### src/rtl/hazard_sched.sv
// Hazard controller for the 5-stage core: forwarding selects, load-use/branch
// stalls, decode/execute flushes, and a data-memory wait FSM with timeout.
module hazard_sched #(
  parameter int MEM_TIMEOUT = 15,
  parameter int CNT_W       = 16
) (
  input  logic             clk,
  input  logic             reset,
  input  logic [4:0]       rsD,
  input  logic [4:0]       rtD,
  input  logic [4:0]       rsE,
  input  logic [4:0]       rtE,
  input  logic [4:0]       writeregE,
  input  logic [4:0]       writeregM,
  input  logic [4:0]       writeregW,
  input  logic             regwriteE,
  input  logic             regwriteM,
  input  logic             regwriteW,
  input  logic             memtoregE,
  input  logic             memtoregM,
  input  logic             branchD,
  input  logic             PCSrcD,
  input  logic             memreqM,
  input  logic             memreadyM,
  output logic             stallF,
  output logic             stallD,
  output logic             stallE,
  output logic             stallM,
  output logic             flushD,
  output logic             flushE,
  output logic             forwardAD,
  output logic             forwardBD,
  output logic [1:0]       forwardAE,
  output logic [1:0]       forwardBE,
  output logic             memerr,
  output logic [CNT_W-1:0] stallcnt,
  output logic [1:0]       dbg_state
);

  typedef enum logic [1:0] {RUN = 2'd0, MWAIT = 2'd1, MERR = 2'd2} state_t;

  state_t     state, state_nx;
  logic [7:0] waitcnt, waitcnt_nx;
  logic       miss, memstall, lwstall, branchstall, hazstall;

  // Register match that ignores r0, which never carries a dependency.
  function automatic logic hit(input logic [4:0] a, input logic [4:0] b);
    return (a != 5'd0) && (a == b);
  endfunction

  // Memory handshake: memreqM marks an access in M; the access completes in
  // any cycle where memreadyM is high. Request without ready is a miss.
  assign miss = memreqM & ~memreadyM;

  always_ff @(posedge clk or negedge reset) begin
    if (!reset) begin
      state    <= RUN;
      waitcnt  <= 8'd0;
      memerr   <= 1'b0;
      stallcnt <= '0;
    end else begin
      state   <= state_nx;
      waitcnt <= waitcnt_nx;
      if (state_nx == MERR) memerr <= 1'b1;
      if (stallF && (stallcnt != {CNT_W{1'b1}})) stallcnt <= stallcnt + 1'b1;
    end
  end

  always_comb begin
    state_nx   = state;
    waitcnt_nx = waitcnt;
    memstall   = 1'b0;
    case (state)
      RUN: begin
        memstall = miss;
        if (miss) begin
          state_nx   = MWAIT;
          waitcnt_nx = 8'd1;
        end
      end
      MWAIT: begin
        memstall = miss;
        if (!miss) begin
          state_nx   = RUN;
          waitcnt_nx = 8'd0;
        end else if (waitcnt == 8'(MEM_TIMEOUT)) begin
          state_nx = MERR;
        end else begin
          waitcnt_nx = waitcnt + 8'd1;
        end
      end
      MERR: begin
        state_nx   = RUN;
        waitcnt_nx = 8'd0;
      end
      default: begin
        state_nx   = RUN;
        waitcnt_nx = 8'd0;
      end
    endcase
  end

  assign lwstall     = memtoregE & regwriteE & (hit(writeregE, rsD) | hit(writeregE, rtD));
  assign branchstall = branchD &
                       ((regwriteE & (hit(writeregE, rsD) | hit(writeregE, rtD))) |
                        (memtoregM & (hit(writeregM, rsD) | hit(writeregM, rtD))));
  assign hazstall    = lwstall | branchstall;

  // All controls are held inactive while reset is asserted.
  always_comb begin
    stallF    = 1'b0;
    stallD    = 1'b0;
    stallE    = 1'b0;
    stallM    = 1'b0;
    flushD    = 1'b0;
    flushE    = 1'b0;
    forwardAD = 1'b0;
    forwardBD = 1'b0;
    forwardAE = 2'b00;
    forwardBE = 2'b00;
    if (reset) begin
      stallE    = memstall;
      stallM    = memstall;
      stallF    = memstall | hazstall;
      stallD    = memstall | hazstall;
      flushE    = hazstall & ~memstall;
      flushD    = PCSrcD & ~hazstall & ~memstall;
      forwardAD = regwriteM & hit(writeregM, rsD);
      forwardBD = regwriteM & hit(writeregM, rtD);
      if (regwriteM && hit(writeregM, rsE))      forwardAE = 2'b10;
      else if (regwriteW && hit(writeregW, rsE)) forwardAE = 2'b01;
      if (regwriteM && hit(writeregM, rtE))      forwardBE = 2'b10;
      else if (regwriteW && hit(writeregW, rtE)) forwardBE = 2'b01;
    end
  end

  assign dbg_state = state;

endmodule
### config.mk
export PLATFORM = ihp-sg13g2
export DESIGN_NAME = hazard_sched
export DESIGN_NICKNAME = d
export VERILOG_FILES = /design/src/rtl/hazard_sched.sv
export SDC_FILE = /design/constraint.sdc
export NUM_CORES = 1
export LEC_CHECK = 0
export BUFFER_PORTS_ARGS = -buffer_cell sg13g2_buf_2
export CORE_MARGIN = 25
export CORE_UTILIZATION = 27
export DETAILED_ROUTE_END_ITERATION = 12
export PLACE_DENSITY_LB_ADDON = 0.05
export SLEW_MARGIN = 40
export SYNTH_ARGS = -nofsm -noshare
export SYNTH_HDL_FRONTEND = slang
export SYNTH_SLANG_ARGS = --single-unit
export TNS_END_PERCENT = 10
### constraint.sdc
create_clock -name clk -period 2.25 [get_ports clk]
set_input_delay 0.3375 -clock clk [delete_from_list [all_inputs] [get_ports clk]]
set_output_delay 0.3375 -clock clk [all_outputs]
set_load 0.02 [all_outputs]
Word-level counts from Yosys, hierarchy flattened:

Index checks and enable logic that the tools add are counted.

* bits in registers: 27
* output and inout port bits: 31
* logic and storage cells: 79

* add/subtract/negate cells: 2
* eq/ne operators: 14
* muxes and demuxes: 21
* bitwise gates (word level): 19
* reduce and logical (&&, ||, !) cells: 19

Operator list (number)
* == test 5 bit: 8
* 2-to-1 mux 8 bit: 3
* adder 16 x 1 -> 16 bit, second input constant: 1
* inequality test 16 bit, second input constant: 1
* case mux 8 bit (2 select lines): 1
* nonzero test 5 bit: 3
* 2-to-1 mux 2 bit: 7
* logical AND 1 bit: 13
* bitwise AND 1 bit: 11
* 2-to-1 mux 1 bit: 9
* adder 8 x 1 -> 8 bit, second input constant: 1
* == test 8 x 4 -> 1 bit, second input constant: 1
* bitwise OR 1 bit: 5
* case mux 2 bit (2 select lines): 1
* inequality test 3 bit, second input constant: 1
* inverter 1 bit: 3
* == test 2 x 1 -> 1 bit, second input constant: 1
* == test 2 bit, second input constant: 1
* zero test 2 bit: 1
* inequality test 2 bit, second input constant: 1
* AND reduction 2 bit: 1
* OR reduction 2 bit: 1

Longest topological paths before layout:

Gate-level depths: netlist of the first run.

* word-level depth: 11
* depth in mapped cells: 8
* gate-level depth less buffers: 7

Worst setup path before layout of the first run:

Ideal clock, no wire load.

* path kind: input to output
* start point: input port writeregM[1]
* end point: output port stallF
* arrival: 1.220 ns
* required time: 1.913 ns
* setup slack: 0.692 ns
* stages: 8
* path buffers: 1
* cells stage by stage: xor2_1 > nor3_1 > a22oi_1 > or3_1 > nand2_1 > nor2_1 > nor2_1 > buf_1

* cells in the longest elaborated chain, start to end: 9

RTL lines
* start, declared: RTL line 14 `input logic [4:0] writeregM,`
* == test 5 bit or nonzero test 5 bit (tied branches): RTL line 48 `return (a != 5'd0) && (a == b);`
* logical AND 1 bit: RTL line 48
* bitwise OR 1 bit *: RTL line 106 `(memtoregM & (hit(writeregM, rsD) | hit(writeregM, rtD))));`
* bitwise AND 1 bit *: RTL line 106
* bitwise OR 1 bit *: RTL line 105 `((regwriteE & (hit(writeregE, rsD) | hit(writeregE, rtD))) |`
* bitwise AND 1 bit *: RTL line 104 `assign branchstall = branchD &`
* bitwise OR 1 bit *: RTL line 107 `assign hazstall = lwstall | branchstall;`
* bitwise OR 1 bit *
* 2-to-1 mux 1 bit *
* end, declared: RTL line 25 `output logic stallF,`

Mark *: on every way between the ends. The rest lies on a longest branch, timed or not.

Final worst setup path of the first run:

* start point: input port writeregM[3]
* end point: output port flushD

* cells in the longest elaborated chain, start to end: 11

RTL lines
* == test 5 bit or nonzero test 5 bit (tied branches): RTL line 48
* logical AND 1 bit: RTL line 48
* bitwise OR 1 bit *: RTL line 106
* bitwise AND 1 bit *: RTL line 106
* bitwise OR 1 bit *: RTL line 105
* bitwise AND 1 bit *: RTL line 104
* bitwise OR 1 bit *: RTL line 107
* inverter 1 bit *: RTL line 127 `flushD = PCSrcD & ~hazstall & ~memstall;`
* bitwise AND 1 bit * (2 in a row): RTL line 127
* 2-to-1 mux 1 bit *: RTL line 121 `if (reset) begin`
* end, declared: RTL line 29 `output logic flushD,`

Marked as above.

==> out/metrics.cfg, run 1 <==
[sta]
drv_fanout=0
period_share_pct=75.2
slew_headroom_pct=89.5
worstMarginPinSlew_ps=264
report.final.slew_viol_count=0
fin_worst_skew_ps=2.40
timing.hold.ws_ps=297
fin_ws_ps=558
finalHoldViolCount=0
fin_crit_ps=1690
setup-tns-final_ps=0
setup-violations-final=0
max_freq_ghz=0.591
rsz0062_at_grt=no

[synthesis]
synth_comb_area_leader=simple AND/OR/NAND/NOR gates
synth_cell_type_count=26
synthSimpleGateAreaFrac_pct=28.9
syn_nets=265
synth_mux_area_share_pct=1.06
synthDominantCellAreaShare_pct=38.5
synth_top_flop_cell=dfrbpq_1
avgSynthCellArea_um2=15.7
synth_compound_area_share_pct=2.96
synth-seq-cells=27
synth_cells=219
ys_warn_count=1
synth_largest_area_cell=dfrbpq_1
synth_area_leaders=dfrbpq_1 39%, xor2_1 18%, xnor2_1 7.6%
synth_xor_area_share_pct=25.4
yosysSeqAreaShare_pct=38.5
synth.cell_area_um2=3430

[placement]
dpl.hpwl_mm=7.33
place_ws_ps=528
gp_congestion=0.517
post_dp_cell_area_um2=4120
port_buffers=76

[floorplan]
dieArea_um2=26500
core_um2=12300
num_rows=29
start_util_pct=27.9
dieHeight_um=163
die_x_um=163
ios=77
tap_cells=0

[worst_setup_path]
slowest_stage=nor2b_1
critPathKind=in2out
crit_required_ps=1910
cp_top_family=simple AND/OR/NAND/NOR gates
max_stage_delay_ps=190
worstSetupStartpointType=input pin
path_cells=buf_2, nor4_1, nor2b_1, or3_1, nand2_1, nor2_1, and3_1, buf_2
cp-end-kind=output port
crit_fanout=5
path_buf_inv=2
critical_path.most_common_cell=buf_2
cp.arrival_ps=1350

[power_and_ir_drop]
switchingPower_mw=0.292
seq_power_share_pct=63.4
p_sw_share_pct=24.2
p_per_area_nw_per_um2=287
ir_drop_mv=2.62
combinationalPowerShare_pct=21.2
p_int_mw=0.914
leakagePower_nw=524
pwr-share-clk_pct=15.4

[detailed_routing]
drtIter0Drc=92
viasPerCell=5.45
first_pass_iters=4
drcViolationCount=0
wire_per_inst_um=28.0
num_vias=1652
routed_wl_mm=8.49
ant_nets=0

[global_routing]
grt_usage_pct=4.65
grt_max_degree=9
first_global_vias=1900
antenna_found_initial=0
grt_pass1_wl_mm=13.5
grt-ovfl-total=0

[layout]
antenna_cells=0
multi_input_area_um2=2000
fin_nets=350
post-route-util_pct=34.1
fin_area_um2=4200
syn_to_final_growth_pct=22.3
drive_above_1_share_pct=28.1
fillerInstances=814
seq_area_um2=1320

[clock_network]
clkTransAtPathRegs_ps=50
cts.sinks=27
clkLatencyLatePin_ps=200
cts-root-buf=buf_4
postCtsSetupRepairBufs=0
htree_levels=2
numCtsBuffers=5
cts_tree=done
ctsLongestPathBuffers=2
ctsResizeCount=0
cts_hold_repair.buffers=0

[run_status]
status=finished clean

[flow_run]
cap_violations=0

[min_path]
min_path_type=reg2reg

## synth_stat cells (4+ instances only)
| master | number |
|---|---|
| and2_1 | 4 |
| and3_1 | 5 |
| and4_1 | 6 |
| dfrbpq_1 | 27 |
| inv_1 | 12 |
| nand2_1 | 8 |
| nand2b_1 | 5 |
| nand3_1 | 12 |
| nand4_1 | 7 |
| nor2_1 | 22 |
| nor2b_1 | 4 |
| nor3_1 | 16 |
| nor4_1 | 7 |
| o21ai_1 | 4 |
| xnor2_1 | 18 |
| xor2_1 | 42 |
## state kept, by name, summed over array words and instances (netlist names)
| name | flops |
|---|---|
| dbg_state | 2 |
| memerr | 1 |
| waitcnt | 8 |
| stallcnt | 16 |
## path summary, 6_finish.rpt
path | start | end | slack (ps) | depth (start not counted)
worst min register to register | stallcnt[13] | stallcnt[13] | 300 | 1
max in group asynchronous | reset | stallcnt[3] | 1210 | 4
worst min-delay path | stallcnt[13] | stallcnt[13] | 300 | 1
worst max register to register | stallcnt[8] | stallcnt[2] | 790 | 8
min in group asynchronous | reset | waitcnt[3] | 540 | 2
worst max-delay path | writeregM[3] | flushD | 560 | 8
## power by group through the flow
stage               clock [mW]  combinational (mW)  sequential (mW)
floorplan                    0               0.112            0.793
global placement             0               0.259            0.779
detailed placement           0               0.259            0.776
CTS                      0.194               0.260            0.767
global route             0.215               0.289            0.775
finish                   0.185               0.256            0.766
## area by class of cell
cell class              instances  share of cell area [%]
repair buffers                 82                    17.5
clock buffers                   5                    1.73
multi-input cells             176                    47.6
flip-flops and latches         27                    31.5
inverters                      12                    1.56
clock inverters                 1                   0.130
## placed cells by master (no fill, tap or decap), drive strengths merged
cell type	count
and4	6
xnor2	18
a22oi	2
nor2	22
a21oi	2
dfrbpq	27
nand3	12
nand2b	5
inv	13
nor2b	4
buf	87
and3	5
nand4	7
or2	4
or3	1
mux2	2
nor4	7
o21ai	4
nor3	19
a21o	2
xor2	42
and2	4
nand2	8
## per-layer routing
| metal | GRT usage, % | vias to the layer above | wire, um |
|---|---|---|---|
| Metal4 | 0.0861 | 0 | 97 |
| Metal2 | 12.4 | 709 | 5000 |
| Metal1 | - | 933 | - |
| Metal5 | 0 | - | 0 |
| Metal3 | 6.74 | 10 | 3390 |
## cell families after synthesis
kind of cell / count (synthesis)
buffers and inverters: 16
DFF: 27
and+or+nand+nor: 104
AOI/OAI and AO/OA: 10
muxes: 2
xor gates and xnor gates: 60
## worst register-to-register path, stage delays in order, from the launching register on
cell      delay, ps
dfrbpq_1        250
and4_1          190
nand4_1         120
nand2_1         100
nor3_1           60
nor3_2          250
buf_1           210
nor3_1           70
xor2_1          100
## metrics by stage
stage,instances,total power [mW]
2_1_floorplan,219,0.905
3_3_place_gp,297,1.04
3_5_place_dp,297,1.04
4_1_cts,303,1.22
5_1_grt,303,1.28
6_report,303,1.21
(Power assumes the default switching activity.)
==> inputs of run 2 (changes only) <==
==> constraint.sdc (replaced) <==
create_clock -name clk -period 1.75 [get_ports clk]
set_input_delay 0.2625 -clock clk [delete_from_list [all_inputs] [get_ports clk]]
set_output_delay 0.2625 -clock clk [all_outputs]
set_load 0.02 [all_outputs]
==> out/metrics.cfg, run 2 (synthesis gave the netlist of run 1 again) <==
[run_status]
status=finished clean

[power_and_ir_drop]
switchingPower_mw=0.379  ; +30%
p_int_mw=1.18  ; +29%
pwr-share-clk_pct=15.6  ; +0.2 points
ir_drop_mv=2.33  ; -11%
seq_power_share_pct=63.1  ; -0.3 points
leakagePower_nw=518  ; -1.2%
combinationalPowerShare_pct=21.3  ; about the same
p_sw_share_pct=24.3  ; +0.15 points
p_per_area_nw_per_um2=369  ; +28%

[sta]
fin_crit_ps=1510
setup-tns-final_ps=0  ; unchanged
period_share_pct=86.0
report.final.slew_viol_count=0  ; unchanged
setup-violations-final=0  ; unchanged
rsz0062_at_grt=no
slew_headroom_pct=89.3  ; -0.15 points
finalHoldViolCount=0  ; unchanged
fin_ws_ps=245  ; -314 ps
max_freq_ghz=0.664
drv_fanout=0  ; unchanged
fin_worst_skew_ps=4.40  ; +2.00 ps
worstMarginPinSlew_ps=268  ; +3.71 ps

[placement]
gp_congestion=0.519  ; +0.37%
dp_cells=299  ; +0.67%
place_ws_ps=164  ; -364 ps
dpl.hpwl_mm=7.51  ; +2.4%
port_buffers=76  ; unchanged

[worst_setup_path]
critical_path.most_common_cell=buf_2
cp.arrival_ps=1240  ; -110 ps
path_cells=buf_2, nor4_1, nor2b_1, or3_1, nand2_1, nor2_1, and3_1, buf_2
crit_start=writeregM[0]
worstRegToRegCells=5  ; -3
r2r-start=stallcnt[0]
rr_endpoint=stallcnt[13]
rrSetupSlack_ps=300  ; -490 ps
crit_fanout=5  ; unchanged
max_stage_delay_ps=170  ; -20 ps
endpoint=flushD
worstSetupStartpointType=input pin
slowest_stage=nor2b_1
critPathKind=in2out
cp-end-kind=output port
crit_required_ps=1490  ; -420 ps

[floorplan]
num_rows=29  ; unchanged
dieHeight_um=163  ; unchanged
tap_cells=0  ; unchanged
start_util_pct=27.9  ; unchanged
ios=77  ; unchanged
die_x_um=163  ; unchanged
core_um2=12300  ; unchanged
dieArea_um2=26500  ; unchanged

[clock_network]
cts.sinks=27  ; unchanged
clkTransAtPathRegs_ps=50  ; about the same
postCtsSetupRepairBufs=0  ; unchanged
cts-root-buf=buf_4
ctsLongestPathBuffers=2  ; unchanged
cts_tree=done
ctsResizeCount=0  ; unchanged
cts_hold_repair.buffers=0  ; unchanged
numCtsBuffers=5  ; unchanged
clkLatencyLatePin_ps=200  ; about the same
htree_levels=2  ; unchanged

[detailed_routing]
wire_per_inst_um=28.8  ; +2.9%
routed_wl_mm=8.79  ; +3.6%
route.metal3.wl_mm=3.52  ; +3.8%
drtIter0Drc=99  ; +7.6%
num_vias=1696  ; +2.7%
drcViolationCount=0  ; unchanged
viasPerCell=5.56  ; +2.0%
metal4_length_um=36  ; -63%
ant_nets=0  ; unchanged
first_pass_iters=4  ; unchanged
wl_metal2_mm=5.24  ; +4.7%

[layout]
syn_to_final_growth_pct=22.8
antenna_cells=0  ; unchanged
top_register=stallcnt
final_cell_mix=77 x buf_2, 42 x xor2_1, 27 x dfrbpq_1
finalNonFillerCells=305  ; +0.66%
final_common_cell=buf_2
fin_nets=352  ; +0.57%
post-route-util_pct=34.2  ; +0.13 points
drive_above_1_share_pct=28.2  ; +0.14 points
largest_reg_flops=16  ; unchanged

[min_path]
min_path_type=reg2reg

[global_routing]
grt_pass1_wl_mm=13.4  ; -0.64%
first_global_vias=1877  ; -1.2%
grt-ovfl-total=0  ; unchanged
grt_usage_pct=4.67  ; +0.023 points
antenna_found_initial=0  ; unchanged
grt_max_degree=9  ; unchanged

[flow_run]
cap_violations=0  ; unchanged

## run 2: cell count changes in the layout (fill, tap and decap cells not counted)
cell,previous run,this run
buf_2,76,77
buf_1,6,7
## run 2: power groups by stage
| stage | sequential, mW | clock (mW) | combinational (mW) |
|---|---|---|---|
| after global routing | 0.994 | 0.275 | 0.371 |
| after detailed placement | 0.997 | 0 | 0.336 |
| after CTS | 0.984 | 0.256 | 0.337 |
| after global placement | 0.999 | 0 | 0.335 |
| final | 0.982 | 0.242 | 0.331 |
| after floorplan | 1.02 | 0 | 0.144 |
## run 2: worst min-delay path by stage
| stage | from | to | cells after the start |
|---|---|---|---|
| after global routing | stallcnt[13] | stallcnt[13] | 1 |
| after detailed placement | stallcnt[13] | stallcnt[13] | 1 |
| after global placement | stallcnt[3] | stallcnt[3] | 1 |
| after floorplan | waitcnt[1] | waitcnt[1] | 1 |
| after CTS | stallcnt[13] | stallcnt[13] | 1 |
| final | stallcnt[13] | stallcnt[13] | 1 |
## run 2: final cells by class
class | instances | area, um2
Inverter | 12 | 65.3
Clock buffer | 5 | 72.6
Fill cell | 848 | 8100
Timing Repair Buffer | 84 | 749
Clock inverter | 1 | 5.44
Multi-Input combinational cell | 176 | 2000
Sequential cell | 27 | 1320
## run 2: per-layer routing
layer / track usage, % / vias up / share of wire, %
Metal1: - / 938 / -
Metal2: 12.7 / 746 / 60
Metal3: 6.71 / 12 / 40
Metal4: 0 / 0 / 0.41
Metal5: 0 / - / 0
## run 2: critical path, delay by kind of cell
kind,cells,cell delay (ps)
AND/OR/NAND/NOR,6,770
buffers and inverters,2,200
## run 2: through the flow
| stage | hold WS (ps) | power, mW | area, um2 |
|---|---|---|---|
| global placement | 288 | 1.33 | 4140 |
| global route | 333 | 1.64 | 4220 |
| floorplan | 294 | 1.16 | 3430 |
| detailed placement | 285 | 1.33 | 4140 |
| finish | 293 | 1.56 | 4220 |
| CTS | 299 | 1.58 | 4220 |
